**config.mk**
```make
export PLATFORM = asap7
export DESIGN_NAME = fnd_uart_reporter
export DESIGN_NICKNAME = d
export VERILOG_FILES = /design/src/rtl/fnd_uart_reporter.sv
export SDC_FILE = /design/constraint.sdc
export NUM_CORES = 1
export LEC_CHECK = 0
export ABC_AREA = 0
export ABC_CLOCK_PERIOD_IN_PS = 330
export BUFFER_PORTS_ARGS = -buffer_cell BUFx3_ASAP7_75t_R
export CAP_MARGIN = 5
export CORE_AREA = 1.5 1.5 16.3 16.5
export CORNER = BC
export CTS_CLUSTER_SIZE = 24
export DETAILED_ROUTE_END_ITERATION = 16
export DIE_AREA = 0 0 17.8 18
export GPL_ROUTABILITY_DRIVEN = 0
export HOLD_SLACK_MARGIN = 8.0
export PLACE_DENSITY = 0.52
export SETUP_SLACK_MARGIN = 10.0
export SKIP_LAST_GASP = 1
export SLEW_MARGIN = 0
export SYNTH_ARGS = -nofsm -noshare
export SYNTH_HDL_FRONTEND = slang
export SYNTH_SLANG_ARGS = --single-unit
```
**constraint.sdc**
```tcl
# times in ps, capacitances in fF
create_clock -name clk -period 330 [get_ports clk]
set_clock_uncertainty 20 [all_clocks]
set_input_delay 66 -clock clk [delete_from_list [all_inputs] [get_ports clk]]
set_output_delay 66 -clock clk [all_outputs]
set_load 10 [all_outputs]
```
**src/rtl/fnd_uart_reporter.sv**
```systemverilog
// fnd_uart_reporter: on a '@' command pulse, snapshots the watch/stopwatch
// time and streams "P HH:MM:SS.CC[\r\n]" into the UART TX FIFO byte by byte.
module fnd_uart_reporter #(
    parameter logic [7:0] CHAR_WATCH = 8'h57,
    parameter logic [7:0] CHAR_SW    = 8'h53,
    parameter bit         SEND_CRLF  = 1'b1
) (
    input  logic       clk,
    input  logic       rst,
    input  logic       trigger,
    input  logic       mode,
    input  logic [4:0] hour,
    input  logic [5:0] min,
    input  logic [5:0] sec,
    input  logic [6:0] msec,
    input  logic       tx_full,
    output logic       tx_push,
    output logic [7:0] tx_data,
    output logic       busy,
    output logic       done
);
    typedef enum logic [1:0] {IDLE, CONV, SEND, FIN} state_t;

    localparam logic [3:0] LAST = SEND_CRLF ? 4'd14 : 4'd12;

    state_t          state;
    logic [3:0]      idx;
    logic            snap_mode;
    logic [4:0]      snap_hour;
    logic [5:0]      snap_min;
    logic [5:0]      snap_sec;
    logic [6:0]      snap_msec;
    // digit bytes: [1:0]=hour, [3:2]=min, [5:4]=sec, [7:6]=centisec; odd = tens
    logic [7:0][7:0] dig;
    logic [7:0]      cur_byte;

    // Two ASCII decimal digits {tens, ones}; anything above 99 shows as "99".
    function automatic logic [15:0] to_ascii(input logic [6:0] v);
        logic [6:0] s;
        logic [6:0] t;
        s = (v > 7'd99) ? 7'd99 : v;
        t = s / 7'd10;
        return {8'h30 + {1'b0, t}, 8'h30 + {1'b0, s - t * 7'd10}};
    endfunction

    // Byte selected by the current line position.
    always_comb begin
        cur_byte = 8'h00;
        case (idx)
            4'd0:    cur_byte = snap_mode ? CHAR_SW : CHAR_WATCH;
            4'd1:    cur_byte = 8'h20;
            4'd2:    cur_byte = dig[1];
            4'd3:    cur_byte = dig[0];
            4'd4:    cur_byte = 8'h3A;
            4'd5:    cur_byte = dig[3];
            4'd6:    cur_byte = dig[2];
            4'd7:    cur_byte = 8'h3A;
            4'd8:    cur_byte = dig[5];
            4'd9:    cur_byte = dig[4];
            4'd10:   cur_byte = 8'h2E;
            4'd11:   cur_byte = dig[7];
            4'd12:   cur_byte = dig[6];
            4'd13:   cur_byte = 8'h0D;
            4'd14:   cur_byte = 8'h0A;
            default: cur_byte = 8'h00;
        endcase
    end

    // Control FSM: snapshot, convert, stream with back-pressure, finish pulse.
    always_ff @(posedge clk or posedge rst) begin
        if (rst) begin
            state     <= IDLE;
            idx       <= 4'd0;
            tx_push   <= 1'b0;
            tx_data   <= 8'h00;
            busy      <= 1'b0;
            done      <= 1'b0;
            snap_mode <= 1'b0;
            snap_hour <= '0;
            snap_min  <= '0;
            snap_sec  <= '0;
            snap_msec <= '0;
            dig       <= '0;
        end else begin
            tx_push <= 1'b0;
            done    <= 1'b0;
            case (state)
                IDLE: begin
                    if (trigger) begin
                        snap_mode <= mode;
                        snap_hour <= hour;
                        snap_min  <= min;
                        snap_sec  <= sec;
                        snap_msec <= msec;
                        busy      <= 1'b1;
                        state     <= CONV;
                    end
                end
                CONV: begin
                    dig   <= {to_ascii(snap_msec), to_ascii({1'b0, snap_sec}),
                              to_ascii({1'b0, snap_min}), to_ascii({2'b00, snap_hour})};
                    idx   <= 4'd0;
                    state <= SEND;
                end
                SEND: begin
                    // the FIFO absorbs one push in the cycle full rises, so the
                    // current tx_full value is enough to decide
                    if (!tx_full) begin
                        tx_push <= 1'b1;
                        tx_data <= cur_byte;
                        idx     <= idx + 4'd1;
                        if (idx == LAST) state <= FIN;
                    end
                end
                FIN: begin
                    busy  <= 1'b0;
                    done  <= 1'b1;
                    state <= IDLE;
                end
                default: state <= IDLE;
            endcase
        end
    end
endmodule

```
==> After elaboration in Yosys (flattened, before gate mapping) <==
Index checks and enable logic that the tools add are counted.
{ "totals": {"ff_bits": 106, "inputBits": 29, "output_inout_bits": 11, "wordCells": 86} }
{ "op_classes": {"addsub": 13, "multipliers": 4, "n_div": 4, "magnitude_cmp": 1, "n_eq_ne": 20, "n_mux": 14, "bitwise_logic": 1, "n_reduce_logical": 10} }
{ "ops": {"columns": ["op", "count"], "rows": [
  ["$pmux 8 s14", 1],
  ["$add 6x7->8 const A", 8],
  ["$eq 4x4->1 const B", 7],
  ["$mul 7x3->6 const B", 4],
  ["$eq 4x3->1 const B", 4],
  ["$div 6x4->7 const B", 2],
  ["$sub 6x7->7", 2],
  ["$eq 4x2->1 const B", 2],
  ["$pmux 2 s4", 1],
  ["$pmux 4 s2", 1],
  ["$reduce_and 2->1", 4],
  ["$div 5x4->7 const B", 1],
  ["$div 7x4->7 const B", 1],
  ["$gt 7x7->1 const B", 1],
  ["$mux 7", 1],
  ["$sub 5x7->7", 1],
  ["$sub 7x7->7", 1],
  ["$mux 2", 3],
  ["$ne 2x2->1 const B", 3],
  ["$add 4x1->4 const B", 1],
  ["$eq 2x2->1 const B", 2],
  ["$eq 4x1->1 const B", 1],
  ["$logic_not 4->1", 1],
  ["$mux 1", 4],
  ["other kinds (9)", 10]
]} }

==> Depth between registers and ports, before layout <==
Gate-level depths: netlist (run 1).
{ "depth": {"ltp_word": 6, "depth_mapped": 10, "mapped_depth_nobuf": 9} }

==> Least setup slack after synthesis (run 1) <==
OpenSTA, ideal clock, no wires.
{ "synth_path": {"path_type": "reg-to-reg", "startpoint": "register snap_msec[3]", "endpoint": "register dig[50] in the netlist's numbering", "t_arrival_ps": 206.6, "slack_ps": 88.3, "path_stages_with_launch": 9, "n_path_buf": 0, "cell_sequence": "DFFASRHQNx1 OA211x2 AO32x1 AO22x2 AOI21x1 NAND2x1 FAx1 AND3x1 AOI21x1"} }
{ "synth_via": {"elab_chain_len": 6} }
{ "synth_rtl": {"columns": ["element", "line_no", "rtl"], "rows": [
  ["start, declared", "32", "logic [6:0] snap_msec;"],
  ["start signal, assigned", "94", "snap_msec <= msec;"],
  ["$gt 7x7->1", "41", "s = (v > 7'd99) ? 7'd99 : v;"],
  ["$mux 7 *", "41", null],
  ["$div 7x4->7", "42", "t = s / 7'd10;"],
  ["$mul 7x3->6", "43", "return {8'h30 + {1'b0, t}, 8'h30 + {1'b0, s - t * 7'd10}};"],
  ["$sub 7x7->7 *", "43", null],
  ["$add 6x7->8 *", "43", null],
  ["end signal, assigned", "100", "dig <= {to_ascii(snap_msec), to_ascii({1'b0, snap_sec}),"],
  ["end, declared", "34", "logic [7:0][7:0] dig;"]
]} }
Mark *: on every way between the ends. The rest lies on a longest branch, timed or not.
A chain may end at the register's enable or synchronous reset.

==> Final worst setup path (run 1) <==
{ "layout_path": {"startpoint": "register snap_msec[6]", "endpoint": "register dig[50] in the netlist's numbering"} }
Same word-level chain as after synthesis.

==> results, run 1 <==
- The run finished with clean final reports.
- The overall die width is 17.8 microns.
- The clock period minus final worst setup slack is 271 ps.
- For the worst setup path, the data arrival time is 285 ps.
- The clock latency reported for the late side of the worst-skew pair is 48 ps.
- The fill cell instance count of the final layout is 1080.
- For the final routed database, the setup TNS stands at 0 ps.
- The buffer depth of the longest clock path is 2.
- The critical path startpoint category is a flop.
- The total number of H-tree levels is 3.
- In the synthesized netlist the async set-or-reset flop fraction comes to 100%.
- The CTS buffer count is 9.
- The number of standard-cell rows in the floorplan is 55.
- The leakage dissipation is 37.9 nW.
- The maximum resistive drop on vdd is 0.00443 V.
- In this run the clock root is driven by a BUFx4_ASAP7_75t_R.
- Setup repair after global routing left no endpoint under its margin.
- The M3 wire length is 575 microns.
- By area the synthesized netlist is led by DFFASRHQNx1_ASAP7_75t_R 43%, OA21x2_ASAP7_75t_R 7.0%, NAND2x1_ASAP7_75t_R 6.6%.
- The cell taking the most area after synthesis is DFFASRHQNx1_ASAP7_75t_R.
- Summed over all layers, the global routing overflow is 0.
- Of all nets on the critical path, the largest fanout is 13.
- The number of global-route vias before repair is 4137.
- Input and output buffers added on the ports amount to 39.
- The critical path is of the flop to flop type.
- The number of pins exceeding their max-slew limit in the final report is 0.
- From synthesis to final layout, the design area changed by 19.2%.
- The cell-internal power is 1.24 mW.
- The detailed router finished its first iteration with 126 violations.
- The synthesized netlist cell count is 451.
- From bottom edge to top edge, the die measures 18 microns.
- The synthesis-stage register bit count is 71.
- After synthesis, flip-flops and latches occupy 43.0% of the total area.
- Once the floorplan was initialized, standard cells occupied 28.6% of the core.
- Static timing analysis puts the maximum clock frequency at 3690 MHz.
- During I/O placement, the number of pins put on the boundary was 40.
- The number of buffers inserted for hold repair after clock tree synthesis is 24.
- The maximum number of pins on one net before global-route repair is 42.
- The combinational cell fraction of total power is 52.9%.
- Of the total power, registers draw 34.3%.
- The sum of M4 wire segment lengths after detailed routing is 69 microns.
- The final cell count without fillers is 686.
- After legalization and detailed placement, the total HPWL measured 886 microns.
- The post-detailed-route wirelength per cell is 1.79 microns.
- The residual antenna-violating net count after detailed routing is 0.
- The number of cells upsized or downsized after cts is 0.
- The tightest min-delay check is of the input pin to asynchronous set/reset pin type.
- Global routing consumed, on the M3 layer, 8.91% of the routing resources.
- The worst-margin pin slew is 125 ps.
- The total length of routed wires is 1.23 mm.
- The cell area that synthesis handed to floorplanning was 62.6 sq um.
- The final critical path takes up 82.2% of the cycle.
- The max capacitance violation total is 0.
- The count of placed standard cells including taps is 645.
- The final net count is 603.
- Dividing the detail-routed via count by the number of cells gives 6.43.
- In the global route stage, M2 resource usage came out at 11.3%.
- After clock tree synthesis, the clock-pin slew on the worst setup and hold paths is 17 ps.
- For this run, the number of Yosys warnings is 1.
- Global routing consumed, on the M4 layer, 1.22% of the routing resources.
- The area share of the leading cell type in the synthesized netlist is 43.0%.
- The total inserted antenna cells is 0.
- The type of element capturing the critical path is a flop.
- M2 is the most crowded layer.
- The power per cell area is 28500 nW/um^2.
- Global routing consumed, over all layers together, 4.77% of the routing resources.
- The first detailed-routing pass ran for 4 iterations.
- The total routed wire length on the M2 layer is 543 microns.
- The required time reported for the critical path endpoint is 344 ps.
- The worst relative slew slack is 61.0%.
- The number of hold-slack violations in the final timing report is 0.
- The switching power of the nets is 886 uW.
- The die covers 320 sq um.
- In this run, distinct cell masters in the synthesized netlist total 38.
- For this run, design rule violations remaining after detail routing come to 0.
- In the final layout, the share of cells above drive strength 1 is 33.0%.
- The per-instance average area after synthesis is 0.139 sq um.
- The first global-routing pass estimated 2.01 mm of wire.
- The clock share of power is 12.8%.
- After clock tree synthesis, the setup repair step added 0 buffers.
- The share of total power consumed by net switching is 41.6%.
- For this design, the sink count on the clock tree is 71.
- The main flop type after synthesis is DFFASRHQNx1_ASAP7_75t_R.
- TritonCTS built the clock tree.
- The core region is 219 sq um.
- The total number of vias is 4409.
- Setup violations remaining at the end of the flow were counted as 0.
## worst max-delay path: stages, from the launching register on
cell	delay [ps]
DFFASRHQNx1_ASAP7_75t_R	72
OA211x2_ASAP7_75t_R	36
AO32x1_ASAP7_75t_R	22
AO22x2_ASAP7_75t_R	20
AOI21x1_ASAP7_75t_R	17
NAND2x1_ASAP7_75t_R	11
FAx1_ASAP7_75t_R	30
AND3x1_ASAP7_75t_R	18
AOI21x1_ASAP7_75t_R	10
## cell families after synthesis
family / count (synthesis) / synth area share, %
AOI/OAI and AO/OA: 135 / 24.0
xor gates and xnor gates: 7 / 1.79
adders and majority gates: 7 / 1.82
buffers and inverters: 79 / 7.39
DFF: 71 / 43.0
other: 1 / 0.0699
and+or+nand+nor: 151 / 22.0
## registers in the layout, summed over array words and instances, names as in the netlist
register and flops:
state 2, tx_push 1, snap_sec 6, snap_min 6, idx 4, busy 1, tx_data 8, dig 29
snap_msec 7, snap_mode 1, snap_hour 5, done 1
## layer usage
layer	up-vias	share of wire, %
M7	-	0
M6	0	0
M5	0	3.2
M4	31	5.6
M3	153	47
M2	2514	44
M1	1711	-
## final timing paths
path | slack (ps) | start | endpoint | cells after the start
max | 59 | snap_msec[6] | dig[50] | 8
min | 16 | rst | snap_hour[3] | 2
max reg2reg | 59 | snap_msec[6] | dig[50] | 8
min reg2reg | 19 | busy | busy | 1
max in group asynchronous | 191 | rst | busy | 3
min in group clk | 19 | busy | busy | 1
## power by group through the flow
stage | clock [mW] | combinational [mW] | sequential (mW)
2_1_floorplan | 0 | 1.08 | 0.667
6_report | 0.272 | 1.13 | 0.730
3_3_place_gp | 0 | 1.11 | 0.739
3_5_place_dp | 0 | 1.12 | 0.741
5_1_grt | 0.288 | 1.18 | 0.745
4_1_cts | 0.278 | 1.13 | 0.732
## cells in the final DEF, fill, tap and decap left out, types with 14 or more instances in the layout
cell type	netlist	layout
AND2x2_ASAP7_75t_R	21	21
AND3x1_ASAP7_75t_R	14	14
AO21x1_ASAP7_75t_R	24	24
AOI21x1_ASAP7_75t_R	23	23
BUFx2_ASAP7_75t_R	31	25
BUFx3_ASAP7_75t_R	3	46
DFFASRHQNx1_ASAP7_75t_R	71	71
INVx1_ASAP7_75t_R	42	41
NAND2x1_ASAP7_75t_R	47	47
NOR2x1_ASAP7_75t_R	17	17
OA211x2_ASAP7_75t_R	14	14
OA21x2_ASAP7_75t_R	43	43
OR3x1_ASAP7_75t_R	27	27
TIEHIx1_ASAP7_75t_R	1	71
## synthesized netlist by cell type, types with 5 or more instances
| library cell | number |
|---|---|
| NAND2x1_ASAP7_75t_R | 47 |
| OA21x2_ASAP7_75t_R | 43 |
| OA211x2_ASAP7_75t_R | 14 |
| AO22x1_ASAP7_75t_R | 6 |
| AO21x1_ASAP7_75t_R | 24 |
| OR4x1_ASAP7_75t_R | 10 |
| AND3x1_ASAP7_75t_R | 14 |
| AND4x1_ASAP7_75t_R | 5 |
| OAI22x1_ASAP7_75t_R | 6 |
| AND2x2_ASAP7_75t_R | 21 |
| BUFx2_ASAP7_75t_R | 31 |
| DFFASRHQNx1_ASAP7_75t_R | 71 |
| AOI21x1_ASAP7_75t_R | 23 |
| INVx1_ASAP7_75t_R | 42 |
| OR3x1_ASAP7_75t_R | 27 |
| OAI21x1_ASAP7_75t_R | 6 |
| NOR2x1_ASAP7_75t_R | 17 |
## layout make-up
type / count / area, sq um / share of cell area (%)
flip-flops and latches: 71 / 26.9 / 36.1
well taps: 110 / 3.21 / 4.30
tie cells: 71 / 3.11 / 4.17
repair buffers: 74 / 6.28 / 8.43
clock inverters: 3 / 0.233 / 0.313
multi-input cells: 300 / 31.0 / 41.6
inverters: 44 / 1.97 / 2.64
clock buffers: 13 / 1.85 / 2.48
## stage by stage
| stage | util, % | worst slack (ps) | hold WS, ps | cell area [sq um] | total power, mW |
|---|---|---|---|---|---|
| finish | 34.1 | 58.7 | 15.7 | 74.6 | 2.13 |
| global route | 34.1 | 50.2 | 15.9 | 74.6 | 2.21 |
| CTS | 34.0 | 59.1 | 8.19 | 74.5 | 2.14 |
| detailed placement | 32.3 | 63.5 | 19.0 | 70.7 | 1.86 |
| global placement | 32.3 | 66.4 | 18.4 | 70.7 | 1.85 |
| floorplan | - | 88.3 | 16.4 | 65.6 | 1.75 |
Power figures use the tool's default switching activity.
==> run 2, diff against run 1 <==
--- a/config.mk
+++ b/config.mk
@@ -6,7 +6,7 @@
 export NUM_CORES = 1
 export LEC_CHECK = 0
 export ABC_AREA = 0
-export ABC_CLOCK_PERIOD_IN_PS = 330
+export ABC_CLOCK_PERIOD_IN_PS = 270
 export BUFFER_PORTS_ARGS = -buffer_cell BUFx3_ASAP7_75t_R
 export CAP_MARGIN = 5
 export CORE_AREA = 1.5 1.5 16.3 16.5
==> constraint.sdc (replaced) <==
# times in ps, capacitances in fF
create_clock -name clk -period 270 [get_ports clk]
set_clock_uncertainty 20 [all_clocks]
set_input_delay 54 -clock clk [delete_from_list [all_inputs] [get_ports clk]]
set_output_delay 54 -clock clk [all_outputs]
set_load 10 [all_outputs]
==> results, run 2 (same netlist as run 1, synthesis figures left out) <==
- The run finished with clean final reports.
- The floorplan die height is 18 microns (unchanged).
- The maximum resistive drop on vdd is 0.00514 V (+16%).
- The die outline area was 320 sq um (unchanged).
- The overall die width is 17.8 microns (unchanged).
- The half-perimeter wire length after placement was 916 microns (+3.3%).
- The flip-flop count of the largest register, all copies and words added was 29 (unchanged).
- Setup repair after global routing left no endpoint under its margin.
- On the critical path, the stage with the largest delay is an instance of DFFASRHQNx1_ASAP7_75t_R.
- The total inserted antenna cells is 0 (unchanged).
- The setup TNS is 0 ps (unchanged).
- The top register by number of flip-flops is dig.
- In this design, the critical path's most frequently occurring cell is AOI21x1_ASAP7_75t_R.
- The clock latency reported for the late side of the worst-skew pair is 48 ps (about the same).
- The area growth from synthesis to final layout is 23.6%.
- The critical path startpoint category is a flop.
- The largest fanout of any net on the critical path was 9 (-4).
- The power per cell area came to 33600 nW/um^2 (+18%).
- The tightest min-delay check is of the input pin to asynchronous set/reset pin type.
- The arrival time at the worst endpoint is 263 ps (-22 ps).
- The worst-margin pin slew is 101 ps (-23.4 ps).
- The total number of H-tree levels is 3 (unchanged).
- The CTS buffer count is 9 (unchanged).
- The global-route congestion overflow total is 0 (unchanged).
- The via count normalized by instance count was 6.21 (-3.4%).
- The total of buffers placed on input and output ports is 39 (unchanged).
- The total length of routed wires was 1.25 mm (+2.2%).
- The share of post-route cells with drive strength above 1 is 37.3% (+4.4 points).
- The area of the core region is 219 sq um (unchanged).
- The overall global routing resource usage is 4.83% (+0.058 points).
- The post-detailed-route wirelength per cell was 1.73 microns (-3.4%).
- The buffer and inverter count on the worst path came to 2 (+2).
- The biggest cell delay along the critical path came to 56 ps (-17 ps).
- The number of global-route vias before repair was 4224 (+2.1%).
- The total number of vias is 4507 (+2.2%).
- The worst setup path is captured at a flop.
- The maximum achievable frequency came to 4010 MHz (+8.9%).
- TritonCTS built the clock tree.
- The worst relative slew slack is 68.3% (+7.3 points).
- The minimum hold slack is 15.4 ps (-0.301 ps).
- The number of standard-cell rows in the floorplan is 55 (unchanged).
- The leakage dissipation is 39.6 nW (+4.4%).
- The initial core utilization is 28.6% (unchanged).
- The critical path is of the flop to flop type.
- The final critical-path share of the clock period came to 92.3% (+10 points).
- The wire length of the first global-routing pass is 2.05 mm (+1.7%).
- The number of pins exceeding their max-slew limit in the final report is 0 (unchanged).
- The number of iterations in the first detailed-routing pass is 4 (unchanged).
- The clock period minus final worst setup slack is 249 ps (-22.2 ps).
- The required time reported for the critical path endpoint was 284 ps (-60 ps).
- The number of cells upsized or downsized after cts was 0 (unchanged).
- The library cells used most frequently in the layout, excluding fill and tap cells, are 71 x DFFASRHQNx1_ASAP7_75t_R, 71 x TIEHIx1_ASAP7_75t_R, 58 x BUFx3_ASAP7_75t_R, 53 x BUFx2_ASAP7_75t_R, 47 x NAND2x1_ASAP7_75t_R.
- The buffer depth of the longest clock path is 2 (unchanged).
- The residual antenna-violating net count after detailed routing is 0 (unchanged).
- The signal on the critical path passes through BUFx6f, INVx1, AND2x2, OR4x1, AOI21x1, NAND2x1, FAx1, AND3x1, AOI21x1.
- The maximum number of pins on one net before global-route repair came to 31 (-26%).
- The number of I/O pins came to 40 (unchanged).
- The count of unresolved DRC violations after routing is 0 (unchanged).
- The utilization after layout came to 35.3% (+1.3 points).
- The final net count came to 643 (+6.6%).
- The clock transition at the registers of the reported paths came to 17 ps (about the same).
- The initial detailed-routing violation count came to 137 (+8.7%).
- The number of hold-slack violations in the final timing report is 0 (unchanged).
- The sink count of the clock tree is 71 (unchanged).
- CTS placed an instance of BUFx4_ASAP7_75t_R at the clock tree root.
- The max capacitance violation total is 0 (unchanged).
- Grouping stages by cell kind, the critical path spends the most delay in simple AND/OR/NAND/NOR gates.
- The final-report setup violation count is 0 (unchanged).
- The largest registers in the layout are dig (29), tx_data (8), snap_msec (7).
run 2: cell types whose count changed in the layout (fill, tap and decap cells not counted):
cell	delta
BUFx12_ASAP7_75t_R	-3
BUFx2_ASAP7_75t_R	+28
BUFx3_ASAP7_75t_R	+12
BUFx6f_ASAP7_75t_R	+1
BUFx8_ASAP7_75t_R	+1
INVx3_ASAP7_75t_R	-1
INVx4_ASAP7_75t_R	+2
run 2: worst register-to-register path: stages, from the launching register on:
cell                     delay [ps]
DFFASRHQNx1_ASAP7_75t_R          56
BUFx6f_ASAP7_75t_R               22
INVx1_ASAP7_75t_R                 9
AND2x2_ASAP7_75t_R               17
OR4x1_ASAP7_75t_R                25
AOI21x1_ASAP7_75t_R              19
NAND2x1_ASAP7_75t_R              12
FAx1_ASAP7_75t_R                 29
AND3x1_ASAP7_75t_R               17
AOI21x1_ASAP7_75t_R               9
run 2: path summary, 6_finish.rpt:
path,start,end,slack (ps),cells past startpoint
worst max-delay path,snap_msec[6],dig[50],21,9
worst min-delay path,rst,snap_msec[3],15,3
worst max register to register,snap_msec[6],dig[50],21,9
worst min register to register,busy,busy,18,1
max in group asynchronous,rst,dig[34],152,4
min in group clk,tx_full,idx[0],18,4
run 2: final cells by class:
cell class / instances / area, sq um
fill: 1091 / 142
sequential: 71 / 26.9
timing repair buffer: 114 / 9.45
inverter: 44 / 1.97
multi-input combinational: 300 / 31.0
tie: 71 / 3.11
clock buffer: 12 / 1.40
clock inverter: 4 / 0.335
tap: 110 / 3.21
run 2: layer usage:
metal  global-route usage (%)  wire (microns)  up-vias
M5                       1.49              35        0
M2                       11.9             566     2559
M4                       1.51              72       25
M7                          0               0        -
M3                       8.81             580      132
M6                          0               0        0
M1                          -               -     1791
run 2: timing repair:
action	in CTS	in global routing
setup buffers	0	4
endpoints found under the setup margin	0	2
hold buffers	42	10
endpoints found under the hold margin	44	10
run 2: power by group:
part / switching, mW / total (mW) / internal, mW
registers: 0.187 / 0.847 / 0.660
logic: 0.760 / 1.47 / 0.714
clock network: 0.148 / 0.282 / 0.134
run 2: metrics by stage:
step,cells,power [mW],area (sq um),setup slack [ps]
floorplan,521,2.14,65.6,28.3
global placement,654,2.29,71.5,20.7
detailed placement,654,2.31,71.5,19.2
CTS,712,2.60,76.3,15.2
global route,726,2.71,77.4,12.7
finish,726,2.60,77.4,20.8
